===== config.mk =====
export PLATFORM = ihp-sg13g2
export DESIGN_NAME = scan_config_ctrl_flat
export DESIGN_NICKNAME = d
export VERILOG_FILES = /design/src/rtl/scan_config_ctrl_if.sv /design/src/rtl/scan_config_ctrl.sv /design/src/flat_wrapper.sv
export SDC_FILE = /design/constraint.sdc
export NUM_CORES = 1
export LEC_CHECK = 0
export BUFFER_PORTS_ARGS = -buffer_cell sg13g2_buf_2
export CAP_MARGIN = 10
export CORE_ASPECT_RATIO = 0.7
export CORE_MARGIN = 20
export CORE_UTILIZATION = 55
export DETAILED_ROUTE_END_ITERATION = 8
export GPL_TIMING_DRIVEN = 0
export PLACE_DENSITY = 0.77
export SLEW_MARGIN = 30
export SYNTH_ARGS = -nofsm -noshare
export SYNTH_HDL_FRONTEND = slang
export SYNTH_SLANG_ARGS = --single-unit

===== constraint.sdc =====
create_clock -name clk -period 1.9 [get_ports clk]
set_input_delay 0.38 -clock clk [delete_from_list [all_inputs] [get_ports clk]]
set_output_delay 0.38 -clock clk [all_outputs]
set_load 0.1 [all_outputs]

===== src/rtl/scan_config_ctrl_if.sv =====
// ---------------------------------------------------------------------------
// scan_config_ctrl_if
// Host-side bundle of the configuration loader: load control, the config
// word valid/ready handshake and the readback word stream.
//   start, chain_sel       host -> ctrl  begin a load on CLB (0) or conn (1)
//   busy, done             ctrl -> host  load in progress / load complete pulse
//   data_in, data_valid    host -> ctrl  config word, bit 0 shifted first
//   data_ready             ctrl -> host  controller accepts a word
//   rd_data, rd_valid      ctrl -> host  displaced configuration, no backpressure
// Modports: master = host, slave = controller.
// ---------------------------------------------------------------------------
interface scan_config_ctrl_if #(
  parameter int DATA_WIDTH = 8
);
  logic                  start;
  logic                  chain_sel;
  logic                  busy;
  logic                  done;
  logic [DATA_WIDTH-1:0] data_in;
  logic                  data_valid;
  logic                  data_ready;
  logic [DATA_WIDTH-1:0] rd_data;
  logic                  rd_valid;

  modport master (
    output start, chain_sel, data_in, data_valid,
    input  busy, done, data_ready, rd_data, rd_valid
  );

  modport slave (
    input  start, chain_sel, data_in, data_valid,
    output busy, done, data_ready, rd_data, rd_valid
  );
endinterface


===== src/rtl/scan_config_ctrl.sv =====
// ---------------------------------------------------------------------------
// scan_config_ctrl
// Configuration loader for the tiled FPGA array. Host words arrive on the
// bus interface and are serialised LSB first into either the CLB or the
// connection scan chain. The bits falling out of the chain while shifting
// are reassembled into readback words (first captured bit in bit 0).
// Ports:
//   clk, rst                   clock, synchronous active-high reset
//   bus (slave)                start/chain_sel/busy/done, data_* handshake,
//                              rd_data/rd_valid readback
//   clb_scan_in/en/out         CLB chain serial in, shift enable, serial out
//   conn_scan_in/en/out        connection chain serial in, enable, serial out
// ---------------------------------------------------------------------------
module scan_config_ctrl #(
  parameter int DATA_WIDTH     = 8,
  parameter int CLB_CHAIN_LEN  = 64,
  parameter int CONN_CHAIN_LEN = 256,
  parameter int CNT_WIDTH      = 16
) (
  input  logic                clk,
  input  logic                rst,
  scan_config_ctrl_if.slave   bus,
  output logic                clb_scan_in,
  output logic                clb_scan_en,
  input  logic                clb_scan_out,
  output logic                conn_scan_in,
  output logic                conn_scan_en,
  input  logic                conn_scan_out
);

  localparam int WB_W  = $clog2(DATA_WIDTH + 1);
  localparam int IDX_W = (DATA_WIDTH > 1) ? $clog2(DATA_WIDTH) : 1;

  localparam logic [1:0] ST_IDLE      = 2'd0;
  localparam logic [1:0] ST_WAIT_WORD = 2'd1;
  localparam logic [1:0] ST_SHIFT     = 2'd2;
  localparam logic [1:0] ST_FINISH    = 2'd3;

  localparam logic [CNT_WIDTH-1:0] CLB_LEN  = CNT_WIDTH'(CLB_CHAIN_LEN);
  localparam logic [CNT_WIDTH-1:0] CONN_LEN = CNT_WIDTH'(CONN_CHAIN_LEN);
  localparam logic [WB_W-1:0]      WB_LAST  = WB_W'(DATA_WIDTH - 1);

  logic [1:0]            state;
  logic                  sel_q;
  logic [DATA_WIDTH-1:0] sreg;
  logic [WB_W-1:0]       word_bit;
  logic [CNT_WIDTH-1:0]  bit_cnt;
  logic [DATA_WIDTH-1:0] rd_sreg;
  logic [WB_W-1:0]       rd_bit;
  logic [DATA_WIDTH-1:0] rd_data_q;
  logic                  rd_valid_q;

  logic [CNT_WIDTH-1:0]  chain_len;
  logic                  last_bit;
  logic                  last_of_word;
  logic                  scan_out_sel;
  logic                  shifting;

  assign chain_len    = sel_q ? CONN_LEN : CLB_LEN;
  assign last_bit     = (bit_cnt == chain_len - CNT_WIDTH'(1));
  assign last_of_word = (word_bit == WB_LAST);
  assign scan_out_sel = sel_q ? conn_scan_out : clb_scan_out;
  assign shifting     = (state == ST_SHIFT);

  // Only the latched chain ever sees scan_en, so both enables can never be
  // high together; scan_in is gated so the idle chain sees a constant 0.
  assign clb_scan_en  = shifting & ~sel_q;
  assign conn_scan_en = shifting &  sel_q;
  assign clb_scan_in  = clb_scan_en  & sreg[0];
  assign conn_scan_in = conn_scan_en & sreg[0];

  assign bus.busy       = (state != ST_IDLE);
  assign bus.done       = (state == ST_FINISH);
  assign bus.data_ready = (state == ST_WAIT_WORD);
  assign bus.rd_data    = rd_data_q;
  assign bus.rd_valid   = rd_valid_q;

  // Main controller. Readback words are flushed from WAIT_WORD (full word
  // after the per-word bubble) or FINISH (last, possibly partial word);
  // rd_sreg is cleared on every flush so a partial word has zero upper bits.
  always_ff @(posedge clk) begin
    if (rst) begin
      state      <= ST_IDLE;
      sel_q      <= 1'b0;
      sreg       <= '0;
      word_bit   <= '0;
      bit_cnt    <= '0;
      rd_sreg    <= '0;
      rd_bit     <= '0;
      rd_data_q  <= '0;
      rd_valid_q <= 1'b0;
    end else begin
      rd_valid_q <= 1'b0;
      case (state)
        ST_IDLE: begin
          if (bus.start) begin
            sel_q   <= bus.chain_sel;
            bit_cnt <= '0;
            rd_bit  <= '0;
            rd_sreg <= '0;
            state   <= ST_WAIT_WORD;
          end
        end
        ST_WAIT_WORD: begin
          if (rd_bit != '0) begin
            rd_data_q  <= rd_sreg;
            rd_valid_q <= 1'b1;
            rd_bit     <= '0;
            rd_sreg    <= '0;
          end
          if (bus.data_valid) begin
            sreg     <= bus.data_in;
            word_bit <= '0;
            state    <= ST_SHIFT;
          end
        end
        ST_SHIFT: begin
          rd_sreg[rd_bit[IDX_W-1:0]] <= scan_out_sel;
          rd_bit   <= rd_bit + WB_W'(1);
          sreg     <= sreg >> 1;
          word_bit <= word_bit + WB_W'(1);
          bit_cnt  <= bit_cnt + CNT_WIDTH'(1);
          if (last_bit) begin
            state <= ST_FINISH;
          end else if (last_of_word) begin
            state <= ST_WAIT_WORD;
          end
        end
        ST_FINISH: begin
          if (rd_bit != '0) begin
            rd_data_q  <= rd_sreg;
            rd_valid_q <= 1'b1;
            rd_bit     <= '0;
            rd_sreg    <= '0;
          end
          state <= ST_IDLE;
        end
        default: begin
          state <= ST_IDLE;
        end
      endcase
    end
  end

endmodule


===== src/flat_wrapper.sv =====
// flat-port wrapper written by rule: the top's interface ports become plain ports
module scan_config_ctrl_flat 
#(
  parameter int DATA_WIDTH     = 8,
  parameter int CLB_CHAIN_LEN  = 64,
  parameter int CONN_CHAIN_LEN = 256,
  parameter int CNT_WIDTH      = 16
)
  (clk, rst, clb_scan_in, clb_scan_en, clb_scan_out, conn_scan_in, conn_scan_en, conn_scan_out, bus_start, bus_chain_sel, bus_data_in, bus_data_valid, bus_busy, bus_done, bus_data_ready, bus_rd_data, bus_rd_valid);
  scan_config_ctrl_if #(.DATA_WIDTH(DATA_WIDTH)) bus_i ();
  input  logic clk;
  input  logic rst;
  output logic clb_scan_in;
  output logic clb_scan_en;
  input  logic clb_scan_out;
  output logic conn_scan_in;
  output logic conn_scan_en;
  input  logic conn_scan_out;
  input wire logic [$bits(bus_i.start)-1:0] bus_start;
  input wire logic [$bits(bus_i.chain_sel)-1:0] bus_chain_sel;
  input wire logic [$bits(bus_i.data_in)-1:0] bus_data_in;
  input wire logic [$bits(bus_i.data_valid)-1:0] bus_data_valid;
  output wire logic [$bits(bus_i.busy)-1:0] bus_busy;
  output wire logic [$bits(bus_i.done)-1:0] bus_done;
  output wire logic [$bits(bus_i.data_ready)-1:0] bus_data_ready;
  output wire logic [$bits(bus_i.rd_data)-1:0] bus_rd_data;
  output wire logic [$bits(bus_i.rd_valid)-1:0] bus_rd_valid;
  assign bus_i.start = bus_start;
  assign bus_i.chain_sel = bus_chain_sel;
  assign bus_i.data_in = bus_data_in;
  assign bus_i.data_valid = bus_data_valid;
  assign bus_busy = bus_i.busy;
  assign bus_done = bus_i.done;
  assign bus_data_ready = bus_i.data_ready;
  assign bus_rd_data = bus_i.rd_data;
  assign bus_rd_valid = bus_i.rd_valid;
  scan_config_ctrl #(.DATA_WIDTH(DATA_WIDTH), .CLB_CHAIN_LEN(CLB_CHAIN_LEN), .CONN_CHAIN_LEN(CONN_CHAIN_LEN), .CNT_WIDTH(CNT_WIDTH)) u_core (.clk(clk), .rst(rst), .bus(bus_i), .clb_scan_in(clb_scan_in), .clb_scan_en(clb_scan_en), .clb_scan_out(clb_scan_out), .conn_scan_in(conn_scan_in), .conn_scan_en(conn_scan_en), .conn_scan_out(conn_scan_out));
endmodule

==> impl_metrics.tcl, run 1 <==
set metrics [dict create \
    antenna_cells 0 \
    grt_pass1_vias 2554 \
    hold_path_depth 2 \
    die_area_um2 18800 \
    die_w_um 155 \
    cts_buffers 9 \
    dp_hpwl_um 8030 \
    wl_per_cell_um 23.5 \
    cts_hold_buffers 0 \
    syn_inst 325 \
    clkLatencyLatePin_ns 0.24 \
    vias 2551 \
    io-pin-count 31 \
    tapCellCount 0 \
    cts_tree "done" \
    drc 0 \
    grt_antenna_before_repair 0 \
    p_int_mw 1.82 \
    cts_sinks 52 \
    r2r_slack_ns 0.47 \
    first_pass_iters 4 \
    core_um2 8710 \
    htree_num_levels 3 \
    timing.rr.end "u_core.rd_bit[2]$_SDFFE_PP0P_" \
    row_count 20 \
    avgSynthCellArea_um2 15.8 \
    grt.busiest_layer "Metal2" \
    rsz0062_at_grt "false" \
    drive_gt1_frac 0.144 \
    slew_violations 0 \
    max_freq_mhz 557 \
    grtUsageTotal 0.0767 \
    sequentialPowerShare 0.674 \
    drt-initial-drc-count 157 \
    min_from "rst" \
    grt_max_degree 9 \
    crit_fanout 8 \
    dieHeight_um 121 \
    power.density_nw_per_um2 374 \
    worstSetupEndpointType "output port" \
    crit_path_start_kind "register" \
    relSlewSlack 0.853 \
    ys_seq_area_frac 0.497 \
    use_metal4 0 \
    tightest_slew_ns 0.369 \
    initial_core_util 0.589 \
    grt_overflow 0 \
    cts_root_buf "buf_4" \
    reg2reg_from "u_core.state[1]$_SDFFE_PP0P_" \
    setup_viol 0 \
    grt_pass1_wl_um 16200 \
    synth-seq-cells 52 \
    run_status "finished clean" \
    fin_tns_setup_ns 0 \
    reg2regPathDepth 9 \
    metal2_usage 0.190 \
    drv_fanout 0 \
    place_ws_ns -0.0570 \
    power.leakage_nw 186 \
    peakVddDrop_v 0.00377 \
    ant_nets 0 \
    vias_per_cell 5.81 \
    synthFlopType "dfrbpq_1" \
    globalplace.congestion 0.461 \
    swShare 0.205 \
    yosys_warnings 1 \
    hold_path_class "in2reg" \
    use_metal3 0.125 \
    min_period_ns 1.80 \
    nets 452 \
    clock_path_buffers 2 \
    crit_required_ns 1.52 \
    synth_cell_types 31 \
    layout_common_cells "dfrbpq_1, tiehi, buf_2" \
    arrival_ns 1.42 \
    fin_ws_ns 0.104 \
    io_buffers 29 \
    path_clk_slew_ns 0.05 \
    maxCapViolCount 0 \
    syn2layout_area_growth_pct 19.2 \
    fin_crit_sh 0.945 \
    switchingPower_mw 0.469 \
    combPwrFrac 0.141 \
    power_frac_clock 0.185 \
    crit_type "reg2out" \
    synth_area_um2 5130 \
    finalWirelength_um 10300 \
    clock_skew_ns 0.00615 \
    hold_path_end "u_core.rd_bit[1]$_SDFFE_PP0P_" \
    finalHoldViolCount 0 \
]
-- worst max-delay path: stages, from the launching register on --
cell	delay, ns
dfrbpq_1	0.19
buf_4	0.10
buf_4	0.11
nand2b_1	0.08
buf_2	0.11
buf_4	0.11
buf_2	0.10
buf_4	0.10
nor2_2	0.06
buf_2	0.22
-- sequential cells by signal, summed over array words and instances, names as in the netlist, 2 cells and up --
name,flops
u_core.state,2
u_core.rd_bit,4
u_core.sreg,8
u_core.bit_cnt,16
u_core.rd_sreg,8
u_core.bus.rd_data,8
u_core.word_bit,4
-- how the worst max path moves through the flow --
| stage | start | end | slack [ns] | cells past startpoint |
|---|---|---|---|---|
| finish | u_core.state[1]$_SDFFE_PP0P_ | clb_scan_en | 0.10 | 9 |
| global route | u_core.state[1]$_SDFFE_PP0P_ | clb_scan_in | 0.007 | 10 |
| CTS | u_core.state[1]$_SDFFE_PP0P_ | clb_scan_en | 0.002 | 9 |
| detailed placement | u_core.state[1]$_SDFFE_PP0P_ | clb_scan_in | -0.06 | 10 |
| global placement | u_core.state[1]$_SDFFE_PP0P_ | clb_scan_in | 0.39 | 7 |
| floorplan | u_core.state[1]$_SDFFE_PP0P_ | clb_scan_in | 0.11 | 6 |
-- metal layers --
layer	vias up	routed length (um)
Metal1	1342	-
Metal2	1149	5460
Metal3	60	4590
Metal4	0	261
Metal5	-	0
-- what timing repair did --
item                                    in CTS  in global routing
pin swaps                                    0                  0
setup buffers                                1                  0
endpoints found under the setup margin       3                  3
gates resized for setup                      6                  5
-- cells by family after synthesis --
kind of cell,count (synthesis),share of synthesized area
buffers and inverters,35,0.0524
muxes,14,0.0499
and+or+nand+nor,160,0.278
DFF,52,0.497
other,1,0.00142
xor gates and xnor gates,4,0.0113
AOI/OAI and AO/OA,59,0.110
-- power groups by stage --
stage / logic (mW) / clock network (mW) / registers (mW)
2_1_floorplan: 0.216 / 0 / 1.56
3_3_place_gp: 0.280 / 0 / 1.56
3_5_place_dp: 0.306 / 0 / 1.56
4_1_cts: 0.311 / 0.433 / 1.54
5_1_grt: 0.350 / 0.465 / 1.54
6_report: 0.323 / 0.424 / 1.54
-- per-stage QoR --
stage / util / area (um2) / hold slack [ns] / power (mW) / cells
finish: 0.702 / 6120 / 0.294 / 2.29 / 439
floorplan: - / 5500 / 0.273 / 1.78 / 376
global placement: 0.662 / 5770 / 0.280 / 1.84 / 405
CTS: 0.700 / 6090 / 0.283 / 2.29 / 439
global route: 0.702 / 6120 / 0.275 / 2.36 / 439
detailed placement: 0.679 / 5910 / 0.288 / 1.87 / 425
-- cells in the mapped netlist, types with 5 or more instances --
library cell	number	share of area
nand3_1	18	0.032
nand4_1	8	0.017
nor2b_1	5	0.0088
buf_1	6	0.0085
nand2_1	36	0.051
nor3_1	14	0.025
inv_1	15	0.016
mux2_1	13	0.046
nand2b_1	7	0.012
nor2_1	37	0.052
a21oi_1	30	0.053
nor4_1	7	0.015
and2_1	12	0.021
dfrbpq_1	52	0.50
a22oi_1	10	0.021
o21ai_1	17	0.030
buf_2	11	0.019
-- final cells by class --
class                   instances  area (um2)
repair buffers                 50         461
plain buffers                  20         187
clock buffers                   9         131
fillers                       436        2590
tie cells                      52         377
multi-input cells             237        2310
flip-flops and latches         52        2550
clock inverters                 4        21.8
inverters                      15        81.6
(Power assumes the default switching activity.)
==> run 2: changes to the inputs <==
--- a/config.mk
+++ b/config.mk
@@ -9,11 +9,11 @@
 export CAP_MARGIN = 10
 export CORE_ASPECT_RATIO = 0.7
 export CORE_MARGIN = 20
-export CORE_UTILIZATION = 55
+export CORE_UTILIZATION = 50
 export DETAILED_ROUTE_END_ITERATION = 8
 export GPL_TIMING_DRIVEN = 0
-export PLACE_DENSITY = 0.77
-export SLEW_MARGIN = 30
+export PLACE_DENSITY = 0.71
+export SLEW_MARGIN = 20
 export SYNTH_ARGS = -nofsm -noshare
 export SYNTH_HDL_FRONTEND = slang
 export SYNTH_SLANG_ARGS = --single-unit
==> run 2 against run 1 <==
  * Clock power barely moved
  * Maximum frequency rose by 0.83%
  * Flip-flop and latch count did not move
  * Setup slack improved by 0.015 ns
  * Via count fell by 0.20%
  * Sequential power barely moved
  * Routed wire length fell by 1.8%
  * Cell count rose by 0.23%
  * Register-to-register slack improved by 0.04 ns
  * Critical path type unchanged
  * Critical endpoint unchanged
  * Largest cell class unchanged
==> impl_metrics.tcl, run 2 (synthesis gave the netlist of run 1 again) <==
set metrics [dict create \
    arrival_ns 1.40 \
    first_pass_iters 5 \
    run_status "finished clean" \
    tightest_slew_ns 0.353 \
    path_clk_slew_ns 0.06 \
    hold_path_class "reg2reg" \
    slowest_stage "buf_2" \
    r2r_slack_ns 0.51 \
    relSlewSlack 0.859 \
    crit_type "reg2out" \
    fin_crit_sh 0.937 \
    vias 2546 \
    initial_core_util 0.536 \
    wl_metal2_um 5100 \
    drv_fanout 0 \
    peakVddDrop_v 0.00509 \
    hold_path_end "u_core.bus.rd_data[7]$_SDFFE_PP0P_" \
    finalHoldViolCount 0 \
    core_um2 9560 \
    wl_per_cell_um 23.0 \
    io_buffers 29 \
    grt_pass1_vias 2527 \
    cts_buffers 9 \
    ant_nets 0 \
    grtUsageTotal 0.0698 \
    min_from "u_core.rd_sreg[7]$_SDFFE_PP0P_" \
    clock_path_buffers 2 \
    crit_family "buffers and inverters" \
    drc 0 \
    wl_metal3_um 4630 \
    path_buf_inv 7 \
    clkLatencyLatePin_ns 0.24 \
    tapCellCount 0 \
    grt_overflow 0 \
    drt-initial-drc-count 171 \
    dr_wl_metal4_um 393 \
    worstSetupEndpointType "output port" \
    fin_ws_ns 0.119 \
    grt_pass1_wl_um 16000 \
    timing.rr.end "u_core.bus.rd_data[4]$_SDFFE_PP0P_" \
    reg2reg_from "u_core.state[0]$_SDFFE_PP0P_" \
    reg2regPathDepth 7 \
    row_count 21 \
    min_period_ns 1.78 \
    globalplace.congestion 0.468 \
    layout_common_cells "dfrbpq_1, tiehi, buf_2" \
    hold_path_depth 2 \
    dieHeight_um 125 \
    place_ws_ns -0.106 \
    syn2layout_area_growth_pct 19.6 \
    power.density_nw_per_um2 373 \
    grt_antenna_before_repair 0 \
    htree_num_levels 3 \
    cts_root_buf "buf_4" \
    total_power_mw 2.29 \
    crit_fanout 8 \
    die_area_um2 20100 \
    slowest_delay_ns 0.20 \
    cts_hold_buffers 0 \
    crit_path_start_kind "register" \
    path_cells "buf_4 -> buf_4 -> nand2b_1 -> buf_2 -> buf_4 -> buf_2 -> buf_4 -> nor2_2 -> buf_2" \
    clock_skew_ns 0.00901 \
    maxCapViolCount 0 \
    drive_gt1_frac 0.143 \
    largest-register "u_core.bit_cnt" \
    power.leakage_nw 234 \
    finalWirelength_um 10100 \
    cts_sinks 52 \
    crit_required_ns 1.52 \
    crit_top_cell "buf_4" \
    slew_violations 0 \
    setup_viol 0 \
    cts_tree "done" \
    rsz0062_at_grt "false" \
    largest_register_ffs 16 \
    io-pin-count 31 \
    antenna_cells 0 \
    vias_per_cell 5.79 \
    hold_ws_ns 0.296 \
    grt_max_degree 9 \
    finish.utilization 0.641 \
    die_w_um 161 \
    nets 453 \
    max_freq_mhz 562 \
    dr.max_layer_used "Metal4" \
    dp_hpwl_um 7820 \
]
-- run 2: cell count changes in the layout (fill, tap and decap cells not counted) --
cell	previous run	this run
buf_1	22	23
buf_4	16	15
buf_8	1	2
-- run 2: worst min-delay path: cells and delay by family, from the launching register on --
kind | cells | cell delay (ns)
AOI/OAI and AO/OA | 1 | 0.05
and+or+nand+nor | 1 | 0.03
DFF | 1 | 0.18
-- run 2: timing repair --
action,4_1_cts,5_1_grt
cloned,0,0
pin swaps,0,1
endpoints found under the setup margin,3,3
setup buffers,1,1
hold endpoints to repair,0,0
resized for setup,7,5
-- run 2: area by class of cell --
cell class	count	area, um2
Clock inverter	4	21.8
Sequential cell	52	2550
Tie cell	52	377
Inverter	15	81.6
Fill cell	527	3430
Buffer	20	187
Clock buffer	9	131
Multi-Input combinational cell	237	2310
Timing Repair Buffer	51	477
-- run 2: metal layers --
layer | track usage | vias up
Metal3 | 0.115 | 70
Metal5 | 0 | -
Metal2 | 0.170 | 1132
Metal1 | - | 1344
Metal4 | 0 | 0
-- run 2: stage by stage --
step	area [um2]	cells	TNS (ns)
after floorplan	5500	376	0
after global placement	5770	405	0
after detailed placement	5910	425	-0.134
after CTS	6100	439	0
after global routing	6130	440	0
final	6130	440	0
-- run 2: power by group --
part / total [mW] / switching (mW) / internal, mW
Combinational: 0.323 / 0.207 / 0.116
Clock: 0.422 / 0.240 / 0.181
Sequential: 1.54 / 0.0164 / 1.52
-- run 2: worst max path at each step --
stage	from	cells past startpoint	end
global route	u_core.state[0]$_SDFFE_PP0P_	10	clb_scan_in
global placement	u_core.state[1]$_SDFFE_PP0P_	7	clb_scan_in
finish	u_core.state[0]$_SDFFE_PP0P_	9	clb_scan_en
floorplan	u_core.state[1]$_SDFFE_PP0P_	6	clb_scan_in
CTS	u_core.state[1]$_SDFFE_PP0P_	8	conn_scan_in
detailed placement	u_core.state[1]$_SDFFE_PP0P_	10	clb_scan_in
==> run 3: changes to the inputs <==
==> constraint.sdc (replaced) <==
create_clock -name clk -period 1.9 [get_ports clk]
set_input_delay 0.57 -clock clk [delete_from_list [all_inputs] [get_ports clk]]
set_output_delay 0.57 -clock clk [all_outputs]
set_load 0.1 [all_outputs]
==> run 3 against run 2 <==
  * Critical endpoint is now clb_scan_in
  * Combinational power up 13%
  * Sequential share of layout area down 1.4 points
  * Clock power about the same
  * Global-route usage up 0.15 points
  * Largest power group unchanged
  * Routed wire length up 3.4%
  * Non-clock buffer count up 12
  * Cell count up 2.7%
  * Worst hold slack better by 0.00099 ns
==> impl_metrics.tcl, run 3 (synthesis gave the netlist of run 1 again) <==
set metrics [dict create \
    run_status "finished clean" \
    crit_type "reg2out" \
    grtUsageTotal 0.0713 \
    place_area_um2 5910 \
    reg2regPathDepth 17 \
    hold_path_depth 2 \
    dp_hpwl_um 7820 \
    hold_path_end "u_core.bus.rd_data[3]$_SDFFE_PP0P_" \
    grt_pass1_vias 2593 \
    slew_violations 0 \
    arrival_ns 1.24 \
    drc 0 \
    path_clk_slew_ns 0.05 \
    min_from "u_core.rd_sreg[3]$_SDFFE_PP0P_" \
    largest-register "u_core.bit_cnt" \
    initial_core_util 0.536 \
    drt-initial-drc-count 153 \
    wl_per_cell_um 23.2 \
    finalWirelength_um 10500 \
    crit_fanout 8 \
    timing.rr.end "u_core.rd_sreg[7]$_SDFFE_PP0P_" \
    hold_path_class "reg2reg" \
    io-pin-count 31 \
    row_count 21 \
    die_area_um2 20100 \
    layout_commonest_cell "tiehi" \
    largest_register_ffs 16 \
    worstSetupEndpointType "output port" \
    layout_common_cells "tiehi, dfrbpq_1, buf_1" \
    grt_overflow 0 \
    fin_crit_sh 0.952 \
    globalplace.congestion 0.468 \
    syn2layout_area_growth_pct 24.1 \
    finalHoldViolCount 0 \
    cts_buffers 9 \
    clock_skew_ns 0.00761 \
    dieHeight_um 125 \
    path_cells "buf_8 -> buf_16 -> nand2b_2 -> buf_8 -> buf_8 -> buf_16 -> nor2_2 -> and2_2 -> buf_16" \
    htree_num_levels 3 \
    grt_pass1_wl_um 16200 \
    finish.utilization 0.665 \
    core_um2 9560 \
    power.density_nw_per_um2 367 \
    ant_nets 0 \
    reg2reg_from "u_core.state[0]$_SDFFE_PP0P_" \
    power.leakage_nw 227 \
    relSlewSlack 0.854 \
    vias_per_cell 5.72 \
    die_w_um 161 \
    nets 465 \
    fillers 499 \
    grt_antenna_before_repair 0 \
    crit_family "buffers and inverters" \
    cts_sinks 52 \
    maxCapViolCount 0 \
    first_pass_iters 4 \
    cts_root_buf "buf_4" \
    grt_max_degree 9 \
    max_freq_mhz 553 \
    finish.instance_area_um2 6360 \
    vias 2585 \
    io_buffers 29 \
    drive_gt1_frac 0.144 \
    tightest_slew_ns 0.366 \
    tapCellCount 0 \
    clock_path_buffers 2 \
    clkLatencyLatePin_ns 0.24 \
    path_buf_inv 6 \
    setup_viol 0 \
    crit_required_ns 1.33 \
    slowest_delay_ns 0.20 \
    peakVddDrop_v 0.00500 \
    cts_tree "done" \
    antenna_cells 0 \
    drv_fanout 0 \
    r2r_slack_ns 0.12 \
    slowest_stage "dfrbpq_2" \
    min_period_ns 1.81 \
    crit_path_start_kind "register" \
]
[run 3: through the flow]
stage	setup WS [ns]	power (mW)	cells	hold WS, ns	TNS [ns]
global route	-0.0119	2.41	452	0.311	-0.0119
CTS	0.0189	2.32	450	0.301	0
floorplan	0.0175	1.78	376	0.273	0
global placement	0.198	1.84	405	0.280	0
finish	0.0914	2.34	452	0.297	0
detailed placement	-0.311	1.87	425	0.288	-0.528
[run 3: worst reg2reg max path, stage delays in order, from the launching register on]
cell      delay (ns)
dfrbpq_2        0.20
buf_8           0.08
buf_16          0.07
nand2b_2        0.12
buf_1           0.09
buf_1           0.07
buf_1           0.06
buf_1           0.07
buf_1           0.06
buf_1           0.07
buf_1           0.07
buf_1           0.06
buf_1           0.06
buf_1           0.08
nor2_2          0.14
buf_1           0.15
a22oi_1         0.09
o21ai_1         0.10
[run 3: metal layers]
metal	routed length (um)	vias to the layer above	GRT usage
Metal1	-	1375	-
Metal2	5400	1149	0.171
Metal3	4770	61	0.120
Metal4	297	0	0
Metal5	0	-	0
[run 3: worst max-delay path by stage]
stage	start	end	slack [ns]	cells past startpoint
3_5_place_dp	u_core.state[1]$_SDFFE_PP0P_	clb_scan_in	-0.31	10
2_1_floorplan	u_core.state[1]$_SDFFE_PP0P_	clb_scan_in	0.02	6
3_3_place_gp	u_core.state[1]$_SDFFE_PP0P_	clb_scan_in	0.20	7
4_1_cts	u_core.state[0]$_SDFFE_PP0P_	clb_scan_in	0.02	10
5_1_grt	u_core.state[0]$_SDFFE_PP0P_	u_core.bit_cnt[12]$_SDFFE_PP0P_	-0.01	17
6_report	u_core.state[0]$_SDFFE_PP0P_	clb_scan_in	0.09	9
[run 3: power by group]
part / switching [mW] / internal (mW)
registers: 0.0197 / 1.53
clock network: 0.244 / 0.181
logic: 0.217 / 0.147
[run 3: what timing repair did]
item / CTS / global route
gates resized for setup: 20 / 9
pin swaps: 1 / 2
setup buffers: 13 / 4
setup endpoints to repair: 5 / 8
hold buffers: 0 / 0
[run 3: area by class of cell]
| class | count | area [um2] | share of cell area |
|---|---|---|---|
| repair buffers | 65 | 682 | 0.107 |
| tie cells | 52 | 377 | 0.0593 |
| clock inverters | 4 | 21.8 | 0.00342 |
| clock buffers | 9 | 131 | 0.0205 |
| flip-flops and latches | 52 | 2550 | 0.401 |
| multi-input cells | 237 | 2320 | 0.364 |
| inverters | 15 | 81.6 | 0.0128 |
| plain buffers | 18 | 201 | 0.0317 |
